--- src/rtl/bram_port_arbiter_pkg.sv ---
// bram_port_arbiter_pkg: shared widths, FSM encoding, transaction record and legality rule
package bram_port_arbiter_pkg;
    localparam int ADDR_W = 12;
    localparam int DATA_W = 32;
    localparam int BE_W = DATA_W / 8;
    localparam logic [BE_W-1:0] BE_FULL = 4'b1111;

    typedef enum logic [1:0] {
        IDLE   = 2'd0,
        ACCESS = 2'd1,
        RESP   = 2'd2
    } state_t;

    typedef struct packed {
        logic              port;
        logic              we;
        logic              bad;
        logic [ADDR_W-1:0] addr;
        logic [DATA_W-1:0] wdat;
        logic [BE_W-1:0]   be;
    } txn_t;

    // An empty mask, or a full-word mask on a misaligned address, is rejected.
    function automatic logic legal(logic [1:0] lo, logic [BE_W-1:0] be);
        return be != '0 && !(be == BE_FULL && lo != 2'b00);
    endfunction
endpackage

--- src/rtl/bram_port_arbiter_if.sv ---
// bram_port_arbiter_if: two requester ports (indexed by port id) plus the BRAM side
interface bram_port_arbiter_if #(
    parameter int ADDR_W = bram_port_arbiter_pkg::ADDR_W,
    parameter int DATA_W = bram_port_arbiter_pkg::DATA_W
);
    logic              req [2];
    logic              we [2];
    logic [ADDR_W-1:0] addr [2];
    logic [DATA_W-1:0] wdat [2];
    logic [3:0]        be [2];
    logic              gnt [2];
    logic              done [2];
    logic              err [2];
    logic [DATA_W-1:0] rdat [2];
    logic [ADDR_W-1:0] mem_w_addr;
    logic [ADDR_W-1:0] mem_r_addr;
    logic [DATA_W-1:0] mem_w_dat;
    logic [DATA_W-1:0] mem_r_dat;
    logic              mem_w_enb;
    logic              mem_r_enb;
    logic [3:0]        mem_byte_enb;

    modport master (
        output req, we, addr, wdat, be, mem_r_dat,
        input  gnt, done, err, rdat, mem_w_addr, mem_r_addr, mem_w_dat, mem_w_enb, mem_r_enb, mem_byte_enb
    );
    modport slave (
        input  req, we, addr, wdat, be, mem_r_dat,
        output gnt, done, err, rdat, mem_w_addr, mem_r_addr, mem_w_dat, mem_w_enb, mem_r_enb, mem_byte_enb
    );
endinterface

--- src/rtl/bram_port_arbiter_rr_arbiter2.sv ---
// rr_arbiter2: two-way round-robin; on a tie the port other than the last winner is granted
module rr_arbiter2 (
    input  logic       clk,
    input  logic       rst,
    input  logic [1:0] req,
    input  logic       en,
    output logic [1:0] gnt
);
    logic last;
    assign gnt[0] = en && req[0] && (!req[1] || last);
    assign gnt[1] = en && req[1] && (!req[0] || !last);
    always_ff @(posedge clk) begin
        if (rst) last <= 1'b1;
        else if (|gnt) last <= gnt[1];
    end
endmodule

--- src/rtl/bram_port_arbiter.sv ---
// bram_port_arbiter: serialises two requesters onto a single-port BRAM, one access per ACCESS cycle
module bram_port_arbiter
    import bram_port_arbiter_pkg::*;
(
    input logic clk,
    input logic rst,
    bram_port_arbiter_if.slave bus
);
    state_t state;
    txn_t txn;
    logic [DATA_W-1:0] rdat [2];
    logic [1:0] req, gnt;
    logic en, sel, acc, ok;

    assign req = {bus.req[1], bus.req[0]};
    assign en = !rst && state != ACCESS;
    assign acc = !rst && state == ACCESS;
    assign sel = gnt[1];
    assign ok = legal(bus.addr[sel][1:0], bus.be[sel]);

    rr_arbiter2 u_arb (.clk(clk), .rst(rst), .req(req), .en(en), .gnt(gnt));

    always_ff @(posedge clk) begin
        if (rst) begin
            state <= IDLE;
            txn <= '0;
            rdat <= '{default: '0};
        end else if (state == ACCESS) begin
            state <= RESP;
            if (!txn.we) rdat[txn.port] <= bus.mem_r_dat;
        end else if (|gnt) begin
            txn <= '{port: sel, we: bus.we[sel], bad: !ok, addr: bus.addr[sel], wdat: bus.wdat[sel], be: bus.be[sel]};
            state <= ok ? ACCESS : RESP;
        end else begin
            state <= IDLE;
        end
    end

    for (genvar p = 0; p < 2; p++) begin : g_port
        assign bus.gnt[p] = gnt[p];
        assign bus.done[p] = !rst && state == RESP && txn.port == 1'(p);
        assign bus.err[p] = bus.done[p] && txn.bad;
        assign bus.rdat[p] = rst ? '0 : rdat[p];
    end

    // Rejected transactions skip ACCESS, so they can never raise an enable.
    assign bus.mem_w_enb = acc && txn.we;
    assign bus.mem_r_enb = acc && !txn.we;
    assign bus.mem_w_addr = bus.mem_w_enb ? txn.addr : '0;
    assign bus.mem_r_addr = bus.mem_r_enb ? txn.addr : '0;
    assign bus.mem_w_dat = bus.mem_w_enb ? txn.wdat : '0;
    assign bus.mem_byte_enb = bus.mem_w_enb ? txn.be : '0;
endmodule

--- src/flat_wrapper.sv ---
// flat-port wrapper written by rule: the top's interface ports become plain ports
module bram_port_arbiter_flat import bram_port_arbiter_pkg::*;
  (clk, rst, bus_req, bus_we, bus_addr, bus_wdat, bus_be, bus_mem_r_dat, bus_gnt, bus_done, bus_err, bus_rdat, bus_mem_w_addr, bus_mem_r_addr, bus_mem_w_dat, bus_mem_w_enb, bus_mem_r_enb, bus_mem_byte_enb);
  bram_port_arbiter_if bus_i ();
  input logic clk;
  input logic rst;
  input wire logic [$bits(bus_i.req)-1:0] bus_req;
  input wire logic [$bits(bus_i.we)-1:0] bus_we;
  input wire logic [$bits(bus_i.addr)-1:0] bus_addr;
  input wire logic [$bits(bus_i.wdat)-1:0] bus_wdat;
  input wire logic [$bits(bus_i.be)-1:0] bus_be;
  input wire logic [$bits(bus_i.mem_r_dat)-1:0] bus_mem_r_dat;
  output wire logic [$bits(bus_i.gnt)-1:0] bus_gnt;
  output wire logic [$bits(bus_i.done)-1:0] bus_done;
  output wire logic [$bits(bus_i.err)-1:0] bus_err;
  output wire logic [$bits(bus_i.rdat)-1:0] bus_rdat;
  output wire logic [$bits(bus_i.mem_w_addr)-1:0] bus_mem_w_addr;
  output wire logic [$bits(bus_i.mem_r_addr)-1:0] bus_mem_r_addr;
  output wire logic [$bits(bus_i.mem_w_dat)-1:0] bus_mem_w_dat;
  output wire logic [$bits(bus_i.mem_w_enb)-1:0] bus_mem_w_enb;
  output wire logic [$bits(bus_i.mem_r_enb)-1:0] bus_mem_r_enb;
  output wire logic [$bits(bus_i.mem_byte_enb)-1:0] bus_mem_byte_enb;
  assign bus_i.req = {>>{bus_req}};
  assign bus_i.we = {>>{bus_we}};
  assign bus_i.addr = {>>{bus_addr}};
  assign bus_i.wdat = {>>{bus_wdat}};
  assign bus_i.be = {>>{bus_be}};
  assign bus_i.mem_r_dat = bus_mem_r_dat;
  assign bus_gnt = {>>{bus_i.gnt}};
  assign bus_done = {>>{bus_i.done}};
  assign bus_err = {>>{bus_i.err}};
  assign bus_rdat = {>>{bus_i.rdat}};
  assign bus_mem_w_addr = bus_i.mem_w_addr;
  assign bus_mem_r_addr = bus_i.mem_r_addr;
  assign bus_mem_w_dat = bus_i.mem_w_dat;
  assign bus_mem_w_enb = bus_i.mem_w_enb;
  assign bus_mem_r_enb = bus_i.mem_r_enb;
  assign bus_mem_byte_enb = bus_i.mem_byte_enb;
  bram_port_arbiter u_core (.clk(clk), .rst(rst), .bus(bus_i));
endmodule
--- config.mk ---
export PLATFORM = ihp-sg13g2
export DESIGN_NAME = bram_port_arbiter_flat
export DESIGN_NICKNAME = d
export VERILOG_FILES = /design/src/rtl/bram_port_arbiter_pkg.sv /design/src/rtl/bram_port_arbiter_if.sv /design/src/rtl/bram_port_arbiter_rr_arbiter2.sv /design/src/rtl/bram_port_arbiter.sv /design/src/flat_wrapper.sv
export SDC_FILE = /design/constraint.sdc
export NUM_CORES = 1
export LEC_CHECK = 0
export ABC_AREA = 1
export BUFFER_PORTS_ARGS = -buffer_cell sg13g2_buf_2
export CAP_MARGIN = 20
export CELL_PAD_IN_SITES_DETAIL_PLACEMENT = 0
export CELL_PAD_IN_SITES_GLOBAL_PLACEMENT = 2
export CORE_ASPECT_RATIO = 2
export CORE_MARGIN = 24
export CORE_UTILIZATION = 33
export DETAILED_ROUTE_END_ITERATION = 10
export PLACE_DENSITY = 0.95
export SLEW_MARGIN = 20
export SYNTH_ARGS = -nofsm -noshare
export SYNTH_HDL_FRONTEND = slang
export SYNTH_SLANG_ARGS = --single-unit
export TNS_END_PERCENT = 30
--- constraint.sdc ---
create_clock -name clk -period 2.3 [get_ports clk]
set_input_delay 0.46 -clock clk [delete_from_list [all_inputs] [get_ports clk]]
set_output_delay 0.46 -clock clk [all_outputs]
set_load 0.02 [all_outputs]
Word-level counts from Yosys, hierarchy flattened
Cells that the tools add are included.
{"block": "totals", "reg_bits": 118, "in_bits": 134, "out_inout_bits": 132, "elab_cells": 79}
{"block": "op_classes", "magnitude_cmp": 3, "n_eq_ne": 4, "mux": 24, "n_bitwise": 6, "reduce_logical": 31}
{"cell": "$mux 32", "count": 7}
{"cell": "$bwmux 64", "count": 1}
{"cell": "$mux 12", "count": 5}
{"cell": "$demux 32 s1", "count": 1}
{"cell": "$logic_and 1x1->1", "count": 16}
{"cell": "$mux 4", "count": 4}
{"cell": "$logic_not 1->1", "count": 7}
{"cell": "$mux 2", "count": 3}
{"cell": "$eq 4x4->1 const B", "count": 1}
{"cell": "$ge 2x2->1 const B", "count": 2}
{"cell": "$not 1->1", "count": 4}
{"cell": "$not 1->2", "count": 2}
{"cell": "$reduce_and 2->1", "count": 2}
{"cell": "$reduce_bool 4->1", "count": 1}
{"cell": "$mux 1", "count": 3}
{"cell": "$reduce_or 3->1", "count": 1}
{"cell": "$eq 2x1->1 const B", "count": 1}
{"cell": "$eq 2x2->1 const B", "count": 1}
{"cell": "$logic_or 1x1->1", "count": 2}
{"cell": "$lt 2x1->1 const B", "count": 1}
{"cell": "$ne 2x1->1 const B", "count": 1}
{"cell": "$reduce_bool 2->1", "count": 1}
{"cell": "$reduce_or 2->1", "count": 1}

Logic depth before layout (Yosys ltp)
Gate-level depths: netlist of the first run.
{"block": "logic_depth", "word_depth": 15, "ltp_mapped": 11, "depth_no_buf": 10}

Cells and area by module
A second synthesis of the first run with hierarchy kept.
{"block": "unflattened", "hier_cells": 762, "hier_area_um2": 11314.6}
{"module": "bram_port_arbiter", "n_inst": 1, "cells_each": 750, "area_each_um2": 11160.4, "seq_area_each_um2": 5731.7}
{"module": "rr_arbiter2", "n_inst": 1, "cells_each": 12, "area_each_um2": 154.2, "seq_area_each_um2": 49.0}

Least setup slack after synthesis of the first run
No wires, ideal clock.
{"block": "synth_path", "path_type": "in2out", "startpoint": "in rst", "endpoint": "out bus_mem_byte_enb[1]", "t_arrival_ps": 1348, "required_ps": 1840, "path_slack_ps": 492, "cell_stages": 9, "n_path_buf": 4, "path_cell_list": "buf_8 > inv_1 > buf_2 > nand2_1 > nor2_1 > inv_1 > buf_2 > buf_2 > nor2b_1"}
{"block": "synth_via", "elab_chain_cells": 4}
{"item": "start: declaration", "line": "flat_wrapper.sv:6", "text": "input logic rst;"}
{"item": "$logic_not 1->1", "line": "bram_port_arbiter.sv:17", "text": "assign acc = !rst && state == ACCESS;"}
{"item": "$logic_and 1x1->1", "line": "bram_port_arbiter.sv:17"}
{"item": "$logic_and 1x1->1", "line": "bram_port_arbiter.sv:47", "text": "assign bus.mem_w_enb = acc && txn.we;"}
{"item": "named net bus_mem_w_enb", "line": "flat_wrapper.sv:20", "text": "output wire logic [$bits(bus_i.mem_w_enb)-1:0] bus_mem_w_enb;"}
{"item": "$mux 4", "line": "bram_port_arbiter.sv:52", "text": "assign bus.mem_byte_enb = bus.mem_w_enb ? txn.be : '0;"}
{"item": "end: declaration", "line": "flat_wrapper.sv:22", "text": "output wire logic [$bits(bus_i.mem_byte_enb)-1:0] bus_mem_byte_enb;"}
The timed path passes the listed nets, and every way through them passes these cells.

Worst setup path in the final report of the first run
{"block": "layout_path", "startpoint": "reg u_core.state[0]", "endpoint": "out bus_mem_r_addr[1]"}
{"block": "layout_via", "elab_chain_cells": 4}
{"item": "start: declaration", "line": "bram_port_arbiter.sv:9", "text": "state_t state;"}
{"item": "start signal: assignment", "line": "bram_port_arbiter.sv:33", "text": "state <= ok ? ACCESS : RESP;"}
{"item": "$eq 2x1->1", "line": "bram_port_arbiter.sv:17"}
{"item": "$logic_and 1x1->1", "line": "bram_port_arbiter.sv:17"}
{"item": "$logic_and 1x1->1", "line": "bram_port_arbiter.sv:48", "text": "assign bus.mem_r_enb = acc && !txn.we;"}
{"item": "$mux 12", "line": "bram_port_arbiter.sv:50", "text": "assign bus.mem_r_addr = bus.mem_r_enb ? txn.addr : '0;"}
{"item": "end: declaration", "line": "flat_wrapper.sv:18", "text": "output wire logic [$bits(bus_i.mem_r_addr)-1:0] bus_mem_r_addr;"}
Every way passes these cells.

==> results of run 1 <==
-- layer usage --
metal | track usage | part of all wire | up-vias
Metal1 | - | - | 3372
Metal2 | 0.175 | 0.53 | 2562
Metal3 | 0.119 | 0.47 | 27
Metal4 | 0 | 0.0042 | 0
Metal5 | 0 | 0 | -
-- cells in the mapped netlist, types with 4 or more instances --
cell      number
inv_1         91
nand2_2        4
buf_2         18
nor2_1        94
nand2_1       16
dfrbpq_1     118
nand3_1        6
and2_1         4
buf_16         5
buf_4          5
a21oi_2        4
o21ai_1      115
a21oi_1      156
nand2b_1       4
buf_1         31
nor2b_1       79
-- placed cells by master, fill, tap and decap left out, types with 6 or more instances in the layout --
master	Yosys	routed
inv_1	91	101
dfrbpq_1	118	118
a21oi_1	156	156
o21ai_1	115	115
tiehi	1	118
buf_2	18	267
buf_16	5	16
nand2_1	16	16
nor2b_1	79	79
buf_8	3	33
buf_1	31	91
nand3_1	6	6
nor2_1	94	94
-- worst register-to-register path, stage by stage, from the launching register on --
cell,delay (ns)
dfrbpq_1,0.19
inv_1,0.05
a21oi_2,0.18
nand2_2,0.17
buf_1,0.13
buf_2,0.13
nand2b_1,0.06
nand2_1,0.12
nor2_1,0.08
nand3_1,0.11
nand2_2,0.06
nand2_2,0.06
a21oi_2,0.06
-- cell type report --
type	instances	area, sq um
clock buffers	49	1500
clock inverters	10	54.4
fillers	2101	17500
inverters	92	503
multi-input cells	489	4280
flip-flops and latches	118	5780
tie cells	118	856
repair buffers	358	3080
-- sequential cells by signal, summed over array words and instances, names as in the netlist --
name / flops
u_core.rdat: 64
u_core.txn: 51
u_core.state: 2
u_core.u_arb.last: 1
-- power groups by stage --
stage	Combinational (mW)	Sequential, mW	Clock [mW]
after CTS	0.617	3.08	2.95
after global routing	0.692	3.09	3.06
after floorplan	0.434	3.08	0
after detailed placement	0.613	3.10	0
final	0.611	3.08	2.90
after global placement	0.605	3.10	0
-- cells by family (layout without fill, tap and decap cells) --
logic type,after synthesis,after routing,share of synthesized area
AOI/OAI and AO/OA,275,275,0.222
and+or+nand+nor,214,214,0.156
buffers and inverters,154,509,0.111
DFF,118,118,0.510
other,1,118,0.000640
-- how the worst max path moves through the flow --
| stage | endpoint | slack [ns] | cells past startpoint |
|---|---|---|---|
| 2_1_floorplan | bus_mem_byte_enb[1] | 0.49 | 9 |
| 3_3_place_gp | u_core.txn[38] | 0.43 | 9 |
| 3_5_place_dp | bus_mem_w_addr[3] | 0.38 | 9 |
| 4_1_cts | bus_mem_r_addr[3] | 0.23 | 8 |
| 5_1_grt | bus_mem_r_addr[3] | 0.05 | 8 |
| 6_report | bus_mem_r_addr[1] | 0.30 | 8 |
-- metrics by stage --
stage | area [sq um] | utilization
final | 16100 | 0.479
after global routing | 16100 | 0.479
after global placement | 14500 | 0.432
after detailed placement | 14500 | 0.432
after floorplan | 12200 | -
after CTS | 16100 | 0.479
==> impl_metrics.csv, run 1 <==
group,metric,value,unit
outcome,outcome,"complete, but fails checks",
outcome,violations,"fanout limit",
pwr,intPower,5.35,mW
worst_setup_path,crit_fanout,8,
placed_design,dp_cells,1175,
route,wl,29900,um
worst_hold_path,hold_end,"u_core.rdat[4]",
route,drt-pass1-iter-count,6,
placed_design,gp_congestion,0.564,
logic_synthesis,syn_inst,762,
global_route,antenna_found_initial,0,
logic_synthesis,synth_cell_type_count,23,
cts,postCtsHoldBufs,0,
placed_design,post-place-ws,0.380,ns
cts,cts_resized,0,
worst_setup_path,critPathSlowestCell,"nand2_1",
timing,finalCritPeriodShare,0.868,
logic_synthesis,synth.cell_area,11300,sq um
timing,hold_viol,0,
timing,hold_ws,0.288,ns
cts,cts_tree,"built",
floorplanning,start_util,0.338,
global_route,grt_pass1_wl,44300,um
pwr,finalPower,6.59,mW
job,drv_cap,0,
worst_setup_path,cp_common_cell,"nor2_1",
global_route,grt_usage,0.0721,
logic_synthesis,yosysWarningCount,1,
worst_setup_path,cp-start-kind,"flop",
cells_and_area,diodes,0,
floorplanning,dieArea,55500,sq um
pwr,p_sw,1.24,mW
logic_synthesis,yosys_register_bits,118,
timing,fin_ws,0.303,ns
cts,numCtsBuffers,49,
worst_setup_path,arrival,1.54,ns
placed_design,dp_hpwl,24800,um
logic_synthesis,yosys.area.top_type,"dfrbpq_1",
route,wl_metal2,15700,um
floorplanning,ios,266,
timing,setup-violations-final,0,
logic_synthesis,synth_top_cells_by_area,"dfrbpq_1 (51%), a21oi_1 (12%), o21ai_1 (9.2%), nor2b_1 (6.3%), nor2_1 (6.0%)",
floorplanning,num_rows,68,
cells_and_area,final_cells,1234,
cts,cts.clk_slew.worst_paths,0.03,ns
cells_and_area,syn_to_final_growth,41.8,%
timing,slew_headroom,0.891,
floorplanning,core_area,33600,sq um
timing,skew,0.00594,ns
cts,cts.sinks,118,
logic_synthesis,synth-seq-area-share,0.510,
placed_design,portBuffers,265,
logic_synthesis,syn_area_per_cell,14.9,sq um
worst_setup_path,cp.required,1.84,ns
cts,ctsHtreeMaxLevel,5,
route,ant_nets,0,
route,metal3_length,14000,um
floorplanning,dieWidth,179,um
route,metal4_length,125,um
worst_setup_path,worst-path-buf-inv,4,
worst_setup_path,crit_type,"flop to primary output",
timing,tns,0,ns
cts,cts_buffer_depth,3,
route,drt-initial-drc-count,299,
pwr,leakage,1170,nW
pwr,comb_power_share,0.093,
pwr,clockPowerShare,0.440,
pwr,peakVddDrop,6.41,mV
cells_and_area,nNetsFinal,1360,
logic_synthesis,synth_top_cell_area_share,0.510,
worst_setup_path,reg2reg_to,"u_core.state[1]",
cts,clk_latency,0.36,ns
worst_hold_path,holdCritPathClass,"flop to flop",
worst_setup_path,slowest_delay,0.28,ns
worst_setup_path,critical_path.startpoint,"u_core.state[0]",
global_route,grt_max_degree,17,
timing,drv_fanout,1,
worst_setup_path,worstPathCellList,"inv_1 -> nor2_1 -> inv_1 -> nor2_1 -> nand2_1 -> buf_1 -> nor2_1 -> buf_2",
timing,rsz0062_at_grt,"no",
worst_hold_path,holdCritStartpoint,"u_core.rdat[4]",
worst_hold_path,holdPathStages,2,
floorplanning,tapCellCount,0,
route,vias,5961,
timing,tightestPinTransition,0.273,ns
timing,drv_slew,0,
global_route,overflow,0,
cells_and_area,drive_above_1_share,0.267,
worst_setup_path,cp-end-kind,"primary output",
route,drcViolationCount,0,
floorplanning,die_h,310,um
worst_setup_path,r2r_start,"u_core.state[1]",
logic_synthesis,ys.flop_type,"dfrbpq_1",
timing,fmax,0.501,GHz
pwr,power_frac_seq,0.467,
route,viasPerCell,4.83,
worst_setup_path,cp_top_family,"simple AND/OR/NAND/NOR gates",
timing,min_period,2.00,ns
cts,cts_setup_buffers,0,
cts,root_buffer,"buf_8",
worst_setup_path,r2r_setup_slack,0.79,ns
route,wl_per_cell,24.2,um
pwr,power_density,410,nW/um^2
global_route,grt_pass1_vias,6319,
pwr,switching_share,0.188,
worst_setup_path,ff2ff_path_depth,12,
Power figures use the tool's default switching activity.
==> run 2, diff against run 1 <==
--- a/config.mk
+++ b/config.mk
@@ -12,11 +12,12 @@
 export CELL_PAD_IN_SITES_GLOBAL_PLACEMENT = 2
 export CORE_ASPECT_RATIO = 2
 export CORE_MARGIN = 24
-export CORE_UTILIZATION = 33
+export CORE_UTILIZATION = 30
 export DETAILED_ROUTE_END_ITERATION = 10
-export PLACE_DENSITY = 0.95
+export PLACE_DENSITY = 0.91
+export REMOVE_ABC_BUFFERS = 1
 export SLEW_MARGIN = 20
 export SYNTH_ARGS = -nofsm -noshare
 export SYNTH_HDL_FRONTEND = slang
 export SYNTH_SLANG_ARGS = --single-unit
-export TNS_END_PERCENT = 30
+export TNS_END_PERCENT = 1
==> constraint.sdc (replaced) <==
create_clock -name clk -period 2.1 [get_ports clk]
set_input_delay 0.42 -clock clk [delete_from_list [all_inputs] [get_ports clk]]
set_output_delay 0.42 -clock clk [all_outputs]
set_load 0.02 [all_outputs]
==> impl_metrics.csv, run 2 (synthesized netlist as in run 1, its figures left out) <==
group,metric,value,unit
route,vias,6118,
worst_setup_path,crit_type,"flop to primary output",
timing,drv_fanout,1,
worst_setup_path,r2r_start,"u_core.state[1]",
cells_and_area,top_regs,"u_core.rdat: 64 flops, u_core.txn: 51 flops, u_core.state: 2 flops",
global_route,grt_use_metal4,0,
global_route,grtUsagemetal2,0.175,
global_route,grt_pass1_vias,6556,
placed_design,portBuffers,265,
pwr,leakage,1410,nW
cts,numCtsBuffers,49,
worst_hold_path,holdPathStages,3,
outcome,violations,"fanout limit",
cells_and_area,layout_commonest_cell,"buf_2",
floorplanning,tapCellCount,0,
route,viasPerCell,4.94,
worst_hold_path,holdCritStartpoint,"bus_wdat[54]",
route,ant_nets,0,
floorplanning,core_area,37400,sq um
outcome,outcome,"complete, but fails checks",
placed_design,place_area,14600,sq um
route,wl_per_cell,25.5,um
floorplanning,ios,266,
global_route,antenna_found_initial,0,
cts,cts.sinks,118,
timing,skew,0.00903,ns
cells_and_area,max_flop_register,"u_core.rdat",
worst_setup_path,crit_fanout,8,
worst_setup_path,r2r_setup_slack,0.55,ns
cells_and_area,final_cell_mix,"buf_2 (278), a21oi_1 (156), dfrbpq_1 (118), tiehi (118), o21ai_1 (115)",
global_route,busiest_layer,"Metal2",
floorplanning,dieArea,59900,sq um
global_route,overflow,0,
timing,fmax,0.538,GHz
timing,setup-violations-final,0,
worst_setup_path,reg2reg_to,"u_core.txn[8]",
worst_setup_path,cp_common_cell,"nor2_1",
worst_setup_path,worstPathCellList,"inv_1 -> nor2_1 -> inv_1 -> nor2_1 -> nand2_2 -> buf_2 -> nor2_1 -> buf_2",
route,drt-initial-drc-count,240,
worst_setup_path,arrival,1.44,ns
timing,min_period,1.86,ns
cells_and_area,largest_register_ffs,64,
worst_hold_path,hold_end,"u_core.txn[26]",
cts,cts_buffer_depth,3,
timing,tightestPinTransition,0.306,ns
worst_setup_path,worst-path-buf-inv,4,
cells_and_area,drive_above_1_share,0.279,
pwr,power_density,448,nW/um^2
job,drv_cap,0,
cts,postCtsHoldBufs,0,
floorplanning,die_h,323,um
route,wl,31600,um
worst_hold_path,holdCritPathClass,"input port to flop",
global_route,grt_max_degree,17,
route,drcViolationCount,0,
placed_design,dp_hpwl,25900,um
timing,finalCritPeriodShare,0.885,
cells_and_area,diodes,0,
placed_design,gp_congestion,0.564,
timing,rsz0062_at_grt,"no",
cts,root_buffer,"buf_8",
global_route,grt_usage,0.0720,
pwr,finalPower,7.24,mW
cts,cts_tree,"built",
worst_setup_path,critPathSlowestCell,"dfrbpq_1",
cells_and_area,fillers,2404,
global_route,grt_pass1_wl,47000,um
floorplanning,start_util,0.303,
worst_setup_path,ff2ff_path_depth,10,
timing,drv_slew,0,
floorplanning,dieWidth,185,um
cells_and_area,nNetsFinal,1365,
worst_setup_path,cp_top_family,"simple AND/OR/NAND/NOR gates",
route,drt-pass1-iter-count,4,
timing,hold_viol,0,
cells_and_area,syn_to_final_growth,42.6,%
worst_setup_path,cp-end-kind,"primary output",
worst_setup_path,cp.required,1.68,ns
cts,clk_latency,0.38,ns
cells_and_area,postLayoutCellArea,16200,sq um
worst_setup_path,cp-start-kind,"flop",
floorplanning,num_rows,72,
cts,ctsHtreeMaxLevel,5,
global_route,gr-usage-metal3,0.119,
pwr,peakVddDrop,4.54,mV
timing,slew_headroom,0.878,
cts,cts.clk_slew.worst_paths,0.02,ns
worst_setup_path,slowest_delay,0.19,ns
## run 2: cell types whose count changed in the layout (fill, tap and decap cells not counted)
cell,before,now
buf_2,267,278
buf_1,91,82
buf_4,0,2
buf_8,33,34
inv_1,101,100
inv_2,1,2
nand2_1,16,15
nand2_2,4,5
nor2_1,94,93
nor2_2,3,4
## run 2: cell type report
class,count,area (sq um),area share
tie,118,856,0.0530
sequential,118,5780,0.358
inverter,92,504,0.0312
clock inverter,10,54.4,0.00337
multi-input combinational,489,4290,0.266
timing repair buffer,363,3170,0.196
clock buffer,49,1500,0.0931
## run 2: per-layer routing
layer   vias to the layer above  wire, um  part of all wire
Metal5                        -         0                 0
Metal4                        0       411             0.013
Metal1                     3390         -                 -
Metal3                       59     14800              0.47
Metal2                     2669     16400              0.52
## run 2: how the worst max path moves through the flow
stage               startpoint             endpoint  slack [ns]  cells after the start
3_5_place_dp               rst    bus_mem_w_dat[29]        0.16                      9
4_1_cts        u_core.state[0]    bus_mem_w_dat[29]        0.07                      9
2_1_floorplan              rst  bus_mem_byte_enb[0]       -0.97                      5
6_report       u_core.state[0]    bus_mem_r_addr[6]        0.24                      8
3_3_place_gp               rst    bus_mem_w_dat[29]        0.16                      9
5_1_grt        u_core.state[0]   bus_mem_r_addr[11]        0.02                      8
## run 2: worst reg2reg max path, stage delays in order, from the launching register on
cell	delay [ns]
dfrbpq_1	0.19
inv_1	0.05
a21oi_2	0.20
nand2_2	0.20
inv_1	0.09
nor2_2	0.06
inv_2	0.08
buf_1	0.19
buf_1	0.20
o21ai_1	0.09
a21oi_1	0.07
## run 2: through the flow
stage	utilization	setup TNS, ns	instances	hold slack, ns	worst slack, ns
after floorplan	-	-79.23	817	0.271	-0.975
after global placement	0.391	0	1180	0.280	0.163
after detailed placement	0.391	0	1180	0.284	0.159
after CTS	0.432	0	1239	0.229	0.0749
after global routing	0.433	0	1239	0.194	0.0199
final	0.433	0	1239	0.253	0.241
## run 2: repair_timing
item / 4_1_cts / 5_1_grt
hold endpoints to repair: 0 / 0
setup buffers: 0 / 0
gates resized for setup: 0 / 3
endpoints found under the setup margin: 0 / 45
## run 2: where the power goes
part           total, mW  internal, mW  switching [mW]
logic              0.684         0.282           0.403
registers           3.37          3.32          0.0506
clock network       3.19          2.27           0.914
==> run 3, diff against run 2 <==
--- a/config.mk
+++ b/config.mk
@@ -11,7 +11,7 @@
 export CELL_PAD_IN_SITES_DETAIL_PLACEMENT = 0
 export CELL_PAD_IN_SITES_GLOBAL_PLACEMENT = 2
 export CORE_ASPECT_RATIO = 2
-export CORE_MARGIN = 24
+export CORE_MARGIN = 20
 export CORE_UTILIZATION = 30
 export DETAILED_ROUTE_END_ITERATION = 10
 export PLACE_DENSITY = 0.91
==> impl_metrics.csv, run 3 (synthesized netlist as in run 1, its figures left out) <==
group,metric,value,unit
worst_setup_path,slowest_delay,0.24,ns
outcome,outcome,"complete, but fails checks",
cells_and_area,top_regs,"u_core.rdat: 64 flops, u_core.txn: 51 flops, u_core.state: 2 flops",
floorplanning,tapCellCount,0,
placed_design,dp_hpwl,25500,um
global_route,antenna_found_initial,0,
worst_setup_path,arrival,1.44,ns
timing,tightestPinTransition,0.232,ns
cts,numCtsBuffers,49,
route,wl_per_cell,24.8,um
worst_setup_path,cp-start-kind,"flop",
pwr,clockPowerShare,0.440,
cts,cts_tree,"built",
route,drt-initial-drc-count,192,
route,viasPerCell,4.87,
pwr,comb_power_share,0.095,
cts,clk_latency,0.37,ns
floorplanning,dieArea,55900,sq um
floorplanning,start_util,0.304,
worst_setup_path,crit_fanout,8,
floorplanning,die_h,315,um
cells_and_area,nNetsFinal,1364,
global_route,grt_pass1_vias,6293,
timing,slew_headroom,0.908,
worst_setup_path,worstPathCellList,"nand2_1 -> nor2_1 -> inv_4 -> buf_4 -> buf_2 -> nor2b_1 -> buf_2",
route,wl,30700,um
global_route,grt_max_degree,17,
cts,root_buffer,"buf_8",
outcome,violations,"fanout limit",
worst_setup_path,cp_common_cell,"buf_2",
timing,drv_slew,0,
pwr,finalPower,7.24,mW
cts,cts_setup_buffers,0,
route,ant_nets,0,
pwr,leakage,1390,nW
cts,ctsHtreeMaxLevel,5,
floorplanning,dieWidth,177,um
cells_and_area,final_cell_mix,"buf_2 (276), a21oi_1 (156), dfrbpq_1 (118), tiehi (118), o21ai_1 (115)",
worst_setup_path,cp.required,1.68,ns
route,drcViolationCount,0,
cells_and_area,max_flop_register,"u_core.rdat",
pwr,peakVddDrop,5.60,mV
cts,cts.sinks,118,
pwr,power_frac_seq,0.465,
floorplanning,core_area,37200,sq um
placed_design,gp_congestion,0.595,
pwr,p_sw,1.37,mW
route,vias,6032,
worst_setup_path,crit_type,"flop to primary output",
worst_setup_path,cp-end-kind,"primary output",
timing,hold_ws,0.259,ns
timing,fmax,0.538,GHz
cells_and_area,drive_above_1_share,0.279,
timing,finalCritPeriodShare,0.884,
timing,rsz0062_at_grt,"no",
cells_and_area,layout_commonest_cell,"buf_2",
timing,hold_viol,0,
cells_and_area,diodes,0,
timing,drv_fanout,1,
global_route,grt_pass1_wl,45900,um
cells_and_area,syn_to_final_growth,42.8,%
cts,cts_buffer_depth,3,
floorplanning,ios,266,
timing,setup-violations-final,0,
pwr,switching_share,0.189,
pwr,intPower,5.87,mW
timing,skew,0.00540,ns
global_route,overflow,0,
job,drv_cap,0,
worst_hold_path,holdCritPathClass,"input port to flop",
worst_setup_path,critPathSlowestCell,"dfrbpq_1",
global_route,grt_usage,0.0754,
route,drt-pass1-iter-count,5,
placed_design,portBuffers,265,
cts,cts.clk_slew.worst_paths,0.03,ns
pwr,power_density,448,nW/um^2
cells_and_area,largest_register_ffs,64,
timing,min_period,1.86,ns
floorplanning,num_rows,72,
run 3: repair_timing:
item                       4_1_cts  5_1_grt
hold buffers                     0        0
resized for setup                0        2
setup endpoints to repair        0       28
run 3: worst max-delay path: cells and delay by family (launching register included):
family                 cells  cell delay [ns]
buffers and inverters      4             0.43
DFF                        1             0.24
and+or+nand+nor            3             0.38
run 3: worst paths after layout:
kind	start	to	slack [ns]	cells after the start
setup / recovery	u_core.txn[49]	bus_mem_w_dat[29]	0.24	7
hold / removal	bus_wdat[36]	u_core.txn[8]	0.26	3
setup reg to reg	u_core.state[1]	u_core.txn[28]	0.70	10
hold reg to reg	u_core.rdat[22]	u_core.rdat[22]	0.29	2
run 3: metrics by stage:
stage          TNS, ns  instances  setup WS [ns]  utilization  instance area [sq um]
2_1_floorplan   -79.23        817         -0.975            -                  11400
3_3_place_gp         0       1179          0.171        0.393                  14600
3_5_place_dp         0       1179          0.171        0.393                  14600
4_1_cts              0       1238         0.0335        0.435                  16200
5_1_grt              0       1238         0.0140        0.435                  16200
6_report             0       1238          0.243        0.435                  16200
run 3: routing by layer:
metal | wire length [um] | vias to the layer above | GRT usage
Metal5 | 0 | - | 0
Metal2 | 16400 | 2609 | 0.190
Metal1 | - | 3386 | -
Metal4 | 183 | 0 | 0
Metal3 | 14200 | 37 | 0.119
run 3: layout make-up:
cell class	count	area [sq um]
sequential	118	5780
multi-input combinational	489	4280
timing repair buffer	362	3200
clock buffer	49	1500
tie	118	856
fill	2416	21000
clock inverter	10	54.4
inverter	92	508
run 3: power by group through the flow:
stage / Combinational (mW) / Clock, mW / Sequential, mW
global placement: 0.686 / 0 / 3.39
detailed placement: 0.694 / 0 / 3.39
global route: 0.780 / 3.35 / 3.38
CTS: 0.697 / 3.24 / 3.37
finish: 0.688 / 3.19 / 3.37
floorplan: 0.404 / 0 / 3.37
